## src/rtl/encaps_pkg.sv

```systemverilog
// Shared types and defaults for the Encaps front-end sequencer.
package encaps_pkg;

  localparam int unsigned FILL_CYC_DEF  = 700;
  localparam int unsigned UP_CYC_DEF    = 351;
  localparam int unsigned STEP_CYC_DEF  = 5;
  localparam int unsigned BLK_STEPS_DEF = 68;
  localparam int unsigned MSG_STEPS_DEF = 140;

  typedef enum logic [3:0] {
    S_INIT   = 4'd0,
    S_FILL   = 4'd1,
    S_PACK   = 4'd2,
    S_ABSORB = 4'd3,
    S_KSTART = 4'd4,
    S_ROUND  = 4'd5,
    S_RCLR   = 4'd6,
    S_PAD    = 4'd7,
    S_ANSWER = 4'd8,
    S_DONE   = 4'd9
  } state_e;

  localparam logic [1:0] P3_DATA = 2'b00;
  localparam logic [1:0] P3_LAST = 2'b01;
  localparam logic [1:0] P3_PAD  = 2'b10;
  localparam logic [1:0] P3_IDLE = 2'b11;

  typedef struct packed {
    logic       ovr_rst1;
    logic       ovr_rst2;
    logic       halt_n;
    logic       sipo_u_clk;
    logic       sipo_t_clk;
    logic       sipo_p_clk;
    logic       sipo_p_stop;
    logic       p3_rst;
    logic [1:0] p3_count;
    logic       hash_rst1;
    logic       hash_rst2;
    logic       hash_sp;
    logic       hash_keccak;
    logic       hash_clk;
    logic       hash_ans;
  } seq_out_t;

endpackage

```

## src/rtl/encaps_hash_seq.sv

```systemverilog
// Encaps front-end sequencer: one FSM issuing enable strobes for unpack, ternary fill,
// S3 pack and SHA3-256 absorb/permute; all outputs are registered Moore decodes.
module encaps_hash_seq
  import encaps_pkg::*;
#(
  parameter int unsigned FILL_CYC  = FILL_CYC_DEF,
  parameter int unsigned UP_CYC    = UP_CYC_DEF,
  parameter int unsigned STEP_CYC  = STEP_CYC_DEF,
  parameter int unsigned BLK_STEPS = BLK_STEPS_DEF,
  parameter int unsigned MSG_STEPS = MSG_STEPS_DEF
) (
  input  logic       clk,
  input  logic       rst,
  output logic       ovr_rst1,
  output logic       ovr_rst2,
  output logic       halt_n,
  output logic       sipo_u_clk,
  output logic       sipo_t_clk,
  output logic       sipo_p_clk,
  output logic       sipo_p_stop,
  output logic       p3_rst,
  output logic [1:0] p3_count,
  output logic       hash_rst1,
  output logic       hash_rst2,
  output logic       hash_sp,
  output logic       hash_keccak,
  output logic       hash_clk,
  output logic       hash_ans,
  input  logic       hash_fin
);

  state_e     state_q, state_d;
  logic [9:0] fill_q,  fill_d;
  logic [8:0] up_q,    up_d;
  logic [2:0] sub_q,   sub_d;
  logic [7:0] step_q,  step_d;
  logic [1:0] blk_q,   blk_d;
  seq_out_t   out_q,   out_d;

  // Output decode for a given state/counter snapshot; applied to next-state so outputs
  // line up with the state they belong to.
  function automatic seq_out_t decode(input state_e st, input logic [8:0] up,
                                      input logic [2:0] sub, input logic [7:0] step);
    seq_out_t o;
    o            = '0;
    o.halt_n     = 1'b1;
    o.p3_count   = P3_IDLE;
    // The unpacker runs alongside everything else until its budget is spent.
    o.sipo_u_clk = (st != S_INIT) && (up != 9'(UP_CYC));
    case (st)
      S_INIT: begin
        o.ovr_rst1  = 1'b1;
        o.ovr_rst2  = 1'b1;
        o.p3_rst    = 1'b1;
        o.hash_rst1 = 1'b1;
        o.hash_rst2 = 1'b1;
      end
      S_FILL: o.sipo_t_clk = 1'b1;
      S_PACK: begin
        o.sipo_t_clk = 1'b1;
        o.sipo_p_clk = (sub == 3'd0);
        o.p3_count   = (step == 8'(MSG_STEPS - 1)) ? P3_LAST : P3_DATA;
      end
      S_PAD: begin
        o.sipo_p_clk = 1'b1;
        o.p3_count   = P3_PAD;
      end
      S_ABSORB: begin
        o.sipo_p_stop = 1'b1;
        o.hash_sp     = 1'b1;
      end
      S_KSTART: o.hash_keccak = 1'b1;
      S_ROUND:  o.hash_clk    = 1'b1;
      S_RCLR: begin
        o.hash_rst2 = 1'b1;
        o.p3_rst    = 1'b1;
      end
      S_ANSWER: o.hash_ans = 1'b1;
      S_DONE:   o.halt_n   = 1'b0;
      default:  o.halt_n   = 1'b1;
    endcase
    return o;
  endfunction

  // Next-state, counter updates and next-cycle output decode.
  always_comb begin
    state_d = state_q;
    fill_d  = fill_q;
    up_d    = up_q;
    sub_d   = sub_q;
    step_d  = step_q;
    blk_d   = blk_q;

    if ((state_q != S_INIT) && (up_q != 9'(UP_CYC))) begin
      up_d = up_q + 9'd1;
    end else begin
      up_d = up_q;
    end

    case (state_q)
      S_INIT: state_d = S_FILL;
      S_FILL: begin
        if (fill_q == 10'(FILL_CYC - 1)) begin
          state_d = S_PACK;
        end else begin
          fill_d = fill_q + 10'd1;
        end
      end
      S_PACK: begin
        if (sub_q == 3'(STEP_CYC - 1)) begin
          sub_d = 3'd0;
          if (step_q == 8'(MSG_STEPS - 1)) begin
            state_d = S_PAD;
          end else begin
            step_d = step_q + 8'd1;
            // Rate block full: hand the 136-byte buffer to the hash.
            if ((step_q == 8'(BLK_STEPS - 1)) || (step_q == 8'(2 * BLK_STEPS - 1))) begin
              state_d = S_ABSORB;
            end else begin
              state_d = S_PACK;
            end
          end
        end else begin
          sub_d = sub_q + 3'd1;
        end
      end
      S_PAD:    state_d = S_ABSORB;
      S_ABSORB: state_d = S_KSTART;
      S_KSTART: state_d = S_ROUND;
      S_ROUND: begin
        if (hash_fin) begin
          state_d = S_RCLR;
        end else begin
          state_d = S_ROUND;
        end
      end
      S_RCLR: begin
        if (blk_q == 2'd2) begin
          state_d = S_ANSWER;
        end else begin
          blk_d   = blk_q + 2'd1;
          state_d = S_PACK;
        end
      end
      S_ANSWER: state_d = S_DONE;
      S_DONE:   state_d = S_DONE;
      default:  state_d = S_INIT;
    endcase

    out_d = decode(state_d, up_d, sub_d, step_d);
  end

  // State, counter and output registers with synchronous reset.
  always_ff @(posedge clk) begin
    if (rst) begin
      state_q <= S_INIT;
      fill_q  <= 10'd0;
      up_q    <= 9'd0;
      sub_q   <= 3'd0;
      step_q  <= 8'd0;
      blk_q   <= 2'd0;
      out_q   <= decode(S_INIT, 9'd0, 3'd0, 8'd0);
    end else begin
      state_q <= state_d;
      fill_q  <= fill_d;
      up_q    <= up_d;
      sub_q   <= sub_d;
      step_q  <= step_d;
      blk_q   <= blk_d;
      out_q   <= out_d;
    end
  end

  assign ovr_rst1    = out_q.ovr_rst1;
  assign ovr_rst2    = out_q.ovr_rst2;
  assign halt_n      = out_q.halt_n;
  assign sipo_u_clk  = out_q.sipo_u_clk;
  assign sipo_t_clk  = out_q.sipo_t_clk;
  assign sipo_p_clk  = out_q.sipo_p_clk;
  assign sipo_p_stop = out_q.sipo_p_stop;
  assign p3_rst      = out_q.p3_rst;
  assign p3_count    = out_q.p3_count;
  assign hash_rst1   = out_q.hash_rst1;
  assign hash_rst2   = out_q.hash_rst2;
  assign hash_sp     = out_q.hash_sp;
  assign hash_keccak = out_q.hash_keccak;
  assign hash_clk    = out_q.hash_clk;
  assign hash_ans    = out_q.hash_ans;

endmodule

```

## config.mk

```make
export PLATFORM = ihp-sg13g2
export DESIGN_NAME = encaps_hash_seq
export DESIGN_NICKNAME = d
export VERILOG_FILES = /design/src/rtl/encaps_pkg.sv /design/src/rtl/encaps_hash_seq.sv
export SDC_FILE = /design/constraint.sdc
export NUM_CORES = 1
export LEC_CHECK = 0
export CORE_MARGIN = 22
export CORE_UTILIZATION = 35
export CTS_CLUSTER_DIAMETER = 150
export DETAILED_ROUTE_END_ITERATION = 6
export DONT_BUFFER_PORTS = 1
export GPL_ROUTABILITY_DRIVEN = 0
export HOLD_SLACK_MARGIN = 0.02
export PLACE_DENSITY = 0.57
export SLEW_MARGIN = 10
export SYNTH_ARGS = -nofsm -noshare
export SYNTH_HDL_FRONTEND = slang
export SYNTH_SLANG_ARGS = --single-unit
```

## constraint.sdc

```tcl
create_clock -name clk -period 1.7 [get_ports clk]
set_input_delay 0.34 -clock clk [delete_from_list [all_inputs] [get_ports clk]]
set_output_delay 0.34 -clock clk [all_outputs]
set_load 0.05 [all_outputs]
```

==> reports/metrics.yaml, run 1 <==
cells_and_area:
  final_core_util_pct: 39.1
  fillers: 800
  antenna_cells: 0
  fin_area_mm2: 0.00479
  areaGrowthSynthToFinish_pct: 8.69
  nets: 309
  final_layout_size_suffix_gt1_share_pct: 4.61
critical_path:
  cp_top_family: "simple AND/OR/NAND/NOR gates"
  crit_chain: "buf_1 -> or2_1 -> nor4_2 -> a22oi_1 -> nand4_1 -> nand2b_2 -> a21o_1"
  path_buf_inv: 1
  arrival_ns: 1.54
  cp-start-kind: "flip-flop"
  critical_path.max_stage_delay_ns: 0.33
  required_ns: 1.81
  r2r_slack_ns: 0.27
  crit_type: "reg2reg"
  crit_fanout: 8
  slowest_stage: "nor4_2"
  endpoint_kind: "flip-flop"
synthesis:
  netlist_instances: 253
  yosysTopAreaCellShare_pct: 53.4
  yosysMostFrequentCell: "dfrbpq_1"
  syn_avg_cell_area_um2: 17.4
  yosys.area.top_type: "dfrbpq_1"
  yosys.cell_types.count: 31
  ys_seq_area_share_pct: 53.4
  synth_area_mm2: 0.00441
  synthFlopType: "dfrbpq_1"
  ys_top_cells_by_count: "dfrbpq_1 (48), nor2_1 (41), nand2_1 (16)"
  synth.area.top_cells: "dfrbpq_1 (53%), nor2_1 (6.8%), xor2_1 (4.6%), xnor2_1 (4.3%), nand2b_1 (2.9%)"
  synth_warnings: 1
  ys_seq_elements: 48
global_routing:
  antenna_found_initial: 0
  grt_util_all_layers_pct: 3.55
  grt_pass1_wl_mm: 9.71
  overflow: 0
  grt_max_degree: 38
  grt_pass1_vias: 1815
pwr:
  ir_worst_vdd_mv: 3.87
  powerDensity_mw_per_mm2: 431
  power_uw: 2070
  power_leakage_uw: 0.473
clock_network:
  cts.sinks: 48
  cts_root_buf: "buf_4"
  tritoncts: "built"
  clockBufferDepth: 2
  post_cts_resized: 0
  numCtsBuffers: 9
  h-tree-depth: 3
  path_clk_slew_ns: 0.05
  clock_latency_ns: 0.23
  hold_buffers: 0
  cts_setup_buffers: 0
sta:
  finalHoldViolCount: 0
  drv_fanout: 0
  rsz0062_at_grt: "no"
  tightest_slew_ns: 0.429
  fin_crit_sh_pct: 83.9
  final.setup.tns_ns: 0
  finalSetupViolCount: 0
  maxSlewViolCount: 0
  setup_ws_ns: 0.274
  finalCriticalPeriod_ns: 1.43
  skew_ns: 0.00571
  fmax_ghz: 0.701
  max-slew-margin-rel_pct: 82.9
drt:
  vias: 1673
  wl_metal3_mm: 2.64
  avgRoutedWirePerCell_um: 19.1
  top_layer_used: "Metal4"
  routed_via_density: 5.50
  drt-metal2-wl_mm: 3.04
  drt_iter0_drc: 64
  drt_pre_antenna_iters: 4
  detail-route-antenna-nets: 0
  wl_metal4_um: 133
  routed_wl_mm: 5.82
  drcViolationCount: 0
die:
  pin_count: 19
  core-area_mm2: 0.0123
  nWellTaps: 0
  rows: 29
  fp.dieArea_mm2: 0.0244
  die-height_um: 156
  start_util_pct: 35.9
  dieWidth_um: 156
job:
  maxCapViolations: 0
placed_design:
  place_area_mm2: 0.00466
  pre_cts_ws_ns: 0.307
  io_buffers: 0
  hpwl_mm: 4.29
min_path:
  min_path_type: "in2reg"
status:
  outcome: "completed"
==> routing by layer <==
layer	vias to the layer above	global-route usage, %
Metal3	23	5.76
Metal2	709	8.65
Metal1	941	-
Metal4	0	0.133
Metal5	-	0
==> power by group <==
| group | total (uW) | internal [uW] | switching [uW] |
|---|---|---|---|
| sequential | 1560 | 1540 | 22.7 |
| combinational | 78.9 | 26.4 | 52.5 |
| clock | 427 | 195 | 232 |
==> final cells by class <==
| class | count | area (um^2) | share of cell area (%) |
|---|---|---|---|
| inverter | 9 | 49.0 | 1.02 |
| timing repair buffer | 8 | 59.9 | 1.25 |
| clock buffer | 9 | 131 | 2.73 |
| tie | 48 | 348 | 7.28 |
| multi-input combinational | 182 | 1850 | 38.6 |
| sequential | 48 | 2350 | 49.1 |
==> cell usage in the layout (no fill, tap or decap) <==
master     n
nand3b_1   4
a21o_1     6
nand3_1    7
nor2b_1    4
buf_4      9
mux2_1     1
buf_2      1
o21ai_1    9
xor2_1    14
buf_1      7
nand4_1    8
a21oi_1    7
and2_1     5
and4_1     1
dfrbpq_1  48
nor4_2     3
or2_1      4
and3_1     3
xnor2_1   13
or4_1      1
nor3_1     9
inv_1      9
nand2b_2   1
nand2_1   16
nor2_1    41
a221oi_1   2
tiehi     48
a22oi_1    3
nor4_1     5
or3_1      1
nand2b_1  14
==> worst register-to-register path: stages, from the launching register on <==
cell and delay (ns):
dfrbpq_1 0.23, buf_1 0.12, or2_1 0.18, nor4_2 0.33
a22oi_1 0.14, nand4_1 0.09, nand2b_2 0.12, a21o_1 0.10
==> kinds of logic after synthesis <==
group / count (synthesis) / share of synthesized area (%)
other: 1 / 0.165
XOR/XNOR: 27 / 8.90
multiplexers: 1 / 0.412
flip-flops: 48 / 53.4
buffers and inverters: 22 / 4.49
AND/OR/NAND/NOR: 127 / 26.2
AO/OA/AOI/OAI: 27 / 6.42
==> worst paths after layout <==
| kind | to | cells after the start | from |
|---|---|---|---|
| setup / recovery | p3_count[0]$_SDFF_PP1_ | 7 | state_q[3]$_SDFF_PP0_ |
| setup reg to reg | p3_count[0]$_SDFF_PP1_ | 7 | state_q[3]$_SDFF_PP0_ |
| hold reg to reg | fill_q[4]$_SDFFE_PP0P_ | 2 | fill_q[4]$_SDFFE_PP0P_ |
| hold / removal | step_q[7]$_SDFF_PP0_ | 1 | rst |
==> registers in the layout, summed over array words and instances, names as in the netlist, 2 cells and up <==
signal and count:
fill_q 10, sub_q 3, p3_count 2, up_q 9, state_q 4, step_q 8, blk_q 2
==> through the flow <==
step	hold WS [ns]	instances
3_3_place_gp	0.285	295
6_report	0.166	304
4_1_cts	0.169	304
2_1_floorplan	0.265	300
5_1_grt	0.153	304
3_5_place_dp	0.287	295
Power figures use the tool's default switching activity.
==> inputs of run 2 (changes only) <==
==> constraint.sdc (replaced) <==
create_clock -name clk -period 1.4 [get_ports clk]
set_input_delay 0.28 -clock clk [delete_from_list [all_inputs] [get_ports clk]]
set_output_delay 0.28 -clock clk [all_outputs]
set_load 0.05 [all_outputs]
==> run 2 against run 1 <==
Critical path depth down 1. Maximum frequency up 14%. Routed wire length up 1.4%. Highest routed layer unchanged. Hold slack got worse by 0.064 ns. Utilization increased by 0.44 points.
==> reports/metrics.yaml, run 2 (same netlist as run 1, synthesis figures left out) <==
cells_and_area:
  fin_area_mm2: 0.00484
  nets: 315
  largest_register: "fill_q"
  largest_reg_flops: 10
  reg_top3: "fill_q: 10 flops, up_q: 9 flops, step_q: 8 flops"
  instances_no_fill: 310
  areaGrowthSynthToFinish_pct: 9.93
  final_layout_size_suffix_gt1_share_pct: 4.84
  layout_common_cells: "dfrbpq_1 (48), tiehi (48), nor2_1 (41)"
  antenna_cells: 0
die:
  dieWidth_um: 156
  nWellTaps: 0
  rows: 29
  start_util_pct: 35.9
  pin_count: 19
  die-height_um: 156
  fp.dieArea_mm2: 0.0244
  core-area_mm2: 0.0123
clock_network:
  path_clk_slew_ns: 0.05
  clockBufferDepth: 2
  numCtsBuffers: 9
  cts.sinks: 48
  h-tree-depth: 3
  cts_root_buf: "buf_4"
  clock_latency_ns: 0.23
  hold_buffers: 0
  cts_setup_buffers: 0
  tritoncts: "built"
min_path:
  min_path_type: "in2reg"
  min-delay-start: "rst"
sta:
  fmax_ghz: 0.799
  holdWs_ns: 0.102
  maxSlewViolCount: 0
  drv_fanout: 0
  skew_ns: 0.00569
  finalCriticalPeriod_ns: 1.25
  finalSetupViolCount: 0
  fin_crit_sh_pct: 89.4
  finalHoldViolCount: 0
  rsz0062_at_grt: "no"
  final.setup.tns_ns: 0
  max-slew-margin-rel_pct: 82.9
  tightest_slew_ns: 0.430
drt:
  drt_iter0_drc: 55
  detail-route-antenna-nets: 0
  avgRoutedWirePerCell_um: 19.0
  drt_pre_antenna_iters: 4
  vias: 1687
  routed_via_density: 5.44
  routed_wl_mm: 5.90
  drcViolationCount: 0
global_routing:
  antenna_found_initial: 0
  grt_max_degree: 38
  grt_pass1_vias: 1756
  grt_util_all_layers_pct: 3.64
  overflow: 0
  grt_pass1_wl_mm: 9.94
critical_path:
  required_ns: 1.52
  endpoint_kind: "flip-flop"
  path_buf_inv: 0
  crit_type: "reg2reg"
  cp_top_family: "simple AND/OR/NAND/NOR gates"
  cp-start-kind: "flip-flop"
  crit_chain: "nand4_1 -> nor4_2 -> a21o_1 -> nand4_1 -> nand2b_2 -> a21o_1"
  arrival_ns: 1.37
  critical_path.max_stage_delay_ns: 0.22
  reg2reg_from: "fill_q[1]$_SDFFE_PP0P_"
  crit_fanout: 4
  cp-startpoint: "fill_q[1]$_SDFFE_PP0P_"
  slowest_stage: "dfrbpq_1"
job:
  maxCapViolations: 0
placed_design:
  io_buffers: 0
  place_area_mm2: 0.00470
  hpwl_mm: 4.38
  dpl.cell_count: 301
pwr:
  ir_worst_vdd_mv: 5.22
  power_leakage_uw: 0.473
  powerDensity_mw_per_mm2: 519
  power_uw: 2510
status:
  outcome: "completed"
run 2: metal layers:
layer / wire length, um / track usage, % / vias up
Metal4: 60 / 0.0190 / 0
Metal2: 3180 / 9.41 / 720
Metal5: 0 / 0 / -
Metal3: 2670 / 5.60 / 15
Metal1: - / - / 952
run 2: area by class of cell:
class | count | area, um^2
Clock buffer | 9 | 131
Fill cell | 778 | 7420
Inverter | 9 | 49.0
Multi-Input combinational cell | 182 | 1860
Sequential cell | 48 | 2350
Tie cell | 48 | 348
Timing Repair Buffer | 14 | 103
run 2: worst paths after layout:
kind	end	slack, ns	cells after the start
min reg2reg	fill_q[4]$_SDFFE_PP0P_	0.29	2
max reg2reg	p3_count[0]$_SDFF_PP1_	0.15	6
max	p3_count[0]$_SDFF_PP1_	0.15	6
min	step_q[7]$_SDFF_PP0_	0.10	1
run 2: what timing repair did:
item	in CTS	in global routing
endpoints found under the hold margin	0	0
endpoints found under the setup margin	0	2
resized for setup	0	1
run 2: power breakdown:
group,switching (uW),internal [uW]
sequential,27.3,1870
combinational,63.5,33.3
clock,284,236
total,375,2140
run 2: metrics by stage:
| stage | setup slack [ns] | util [%] |
|---|---|---|
| 2_1_floorplan | 0.174 | - |
| 3_3_place_gp | 0.156 | 38.3 |
| 3_5_place_dp | 0.112 | 38.3 |
| 4_1_cts | 0.0865 | 39.4 |
| 5_1_grt | 0.0251 | 39.5 |
| 6_report | 0.149 | 39.5 |
==> inputs of run 3 (changes only) <==
==> constraint.sdc (replaced) <==
create_clock -name clk -period 1.5 [get_ports clk]
set_input_delay 0.3 -clock clk [delete_from_list [all_inputs] [get_ports clk]]
set_output_delay 0.3 -clock clk [all_outputs]
set_load 0.05 [all_outputs]
==> run 3 against run 2 <==
Combinational power is 9.6% lower. Global-route usage hardly changed. Count of clock-buffer cells in the layout stayed put. Clock power is 7.9% lower. Routed wire length is 0.58% lower. Clock skew is 0.0019 ns lower. Sequential cell count stayed put.
==> reports/metrics.yaml, run 3 (same netlist as run 1, synthesis figures left out) <==
cells_and_area:
  nets: 311
  areaGrowthSynthToFinish_pct: 9.02
  largest_register: "fill_q"
  multi_input_area_mm2: 0.00185
  antenna_cells: 0
  final_core_util_pct: 39.2
  regArea_mm2: 0.00235
  fillers: 763
  largest_reg_flops: 10
  final_layout_size_suffix_gt1_share_pct: 4.58
  layout_common_cells: "dfrbpq_1 (48), tiehi (48), nor2_1 (41)"
  reg_top3: "fill_q: 10 flops, up_q: 9 flops, step_q: 8 flops"
global_routing:
  antenna_found_initial: 0
  grt_max_degree: 38
  grt_pass1_vias: 1815
  overflow: 0
  grt_pass1_wl_mm: 9.89
  grt_util_all_layers_pct: 3.64
critical_path:
  path_buf_inv: 0
  required_ns: 1.62
  slowest_stage: "dfrbpq_1"
  crit_fanout: 4
  cp-start-kind: "flip-flop"
  crit_type: "reg2reg"
  crit_chain: "nand4_1 -> nor4_1 -> a21o_1 -> nand4_1 -> nand2b_2 -> a21o_1"
  endpoint_kind: "flip-flop"
  arrival_ns: 1.45
  cp_top_family: "simple AND/OR/NAND/NOR gates"
  critical_path.max_stage_delay_ns: 0.22
drt:
  routed_wl_mm: 5.87
  routed_via_density: 5.68
  drcViolationCount: 0
  drt-metal2-wl_mm: 3.01
  drt_iter0_drc: 73
  drt_pre_antenna_iters: 4
  detail-route-antenna-nets: 0
  vias: 1739
  wl_metal4_um: 128
  avgRoutedWirePerCell_um: 19.2
  wl_metal3_mm: 2.73
sta:
  skew_ns: 0.00381
  fin_crit_sh_pct: 88.9
  finalHoldViolCount: 0
  final.setup.tns_ns: 0
  maxSlewViolCount: 0
  fmax_ghz: 0.750
  finalSetupViolCount: 0
  max-slew-margin-rel_pct: 83.1
  finalCriticalPeriod_ns: 1.33
  rsz0062_at_grt: "no"
  tightest_slew_ns: 0.424
  drv_fanout: 0
job:
  maxCapViolations: 0
clock_network:
  cts_setup_buffers: 0
  numCtsBuffers: 9
  hold_buffers: 0
  cts.sinks: 48
  clock_latency_ns: 0.23
  post_cts_resized: 0
  cts_root_buf: "buf_4"
  tritoncts: "built"
  clockBufferDepth: 2
  h-tree-depth: 3
  path_clk_slew_ns: 0.04
die:
  fp.dieArea_mm2: 0.0244
  die-height_um: 156
  dieWidth_um: 156
  rows: 29
  nWellTaps: 0
  start_util_pct: 35.9
  core-area_mm2: 0.0123
  pin_count: 19
pwr:
  powerDensity_mw_per_mm2: 487
  ir_worst_vdd_mv: 2.89
  power_leakage_uw: 0.480
status:
  outcome: "completed"
placed_design:
  io_buffers: 0
  hpwl_mm: 4.32
min_path:
  min_path_type: "in2reg"
[run 3: changes by cell type in the layout (fill, tap and decap cells not counted), sizes merged]
cell  delta
buf      -4
[run 3: power by group]
group	internal [uW]	switching, uW
clock	220	259
combinational	29.9	57.6
sequential	1740	26.9
total	1990	344
[run 3: worst paths after layout]
| path | start | to | slack (ns) | depth (start not counted) |
|---|---|---|---|---|
| min | rst | step_q[7]$_SDFF_PP0_ | 0.12 | 1 |
| min reg2reg | fill_q[4]$_SDFFE_PP0P_ | fill_q[4]$_SDFFE_PP0P_ | 0.30 | 2 |
| max reg2reg | fill_q[1]$_SDFFE_PP0P_ | p3_count[0]$_SDFF_PP1_ | 0.17 | 6 |
| max | fill_q[1]$_SDFFE_PP0P_ | p3_count[0]$_SDFF_PP1_ | 0.17 | 6 |
[run 3: per-stage QoR]
stage | total power (uW) | setup slack [ns] | hold slack, ns | instance area [um^2] | cells
6_report | 2340 | 0.167 | 0.125 | 4800 | 306
3_3_place_gp | 1880 | 0.215 | 0.288 | 4670 | 297
3_5_place_dp | 1880 | 0.185 | 0.286 | 4670 | 297
4_1_cts | 2370 | 0.169 | 0.128 | 4800 | 306
5_1_grt | 2420 | 0.0360 | 0.120 | 4800 | 306
2_1_floorplan | 1870 | 0.274 | 0.265 | 4750 | 300
[run 3: area by class of cell]
| class | instances | share of cell area [%] |
|---|---|---|
| Clock buffer | 9 | 2.72 |
| Timing Repair Buffer | 10 | 1.55 |
| Inverter | 9 | 1.02 |
| Tie cell | 48 | 7.25 |
| Multi-Input combinational cell | 182 | 38.5 |
| Sequential cell | 48 | 49.0 |
[run 3: layer usage]
layer	up-vias	part of all wire [%]	global-route usage, %
Metal4	0	2.2	0.133
Metal2	772	51	8.86
Metal1	943	-	-
Metal3	24	46	5.92
Metal5	-	0	0
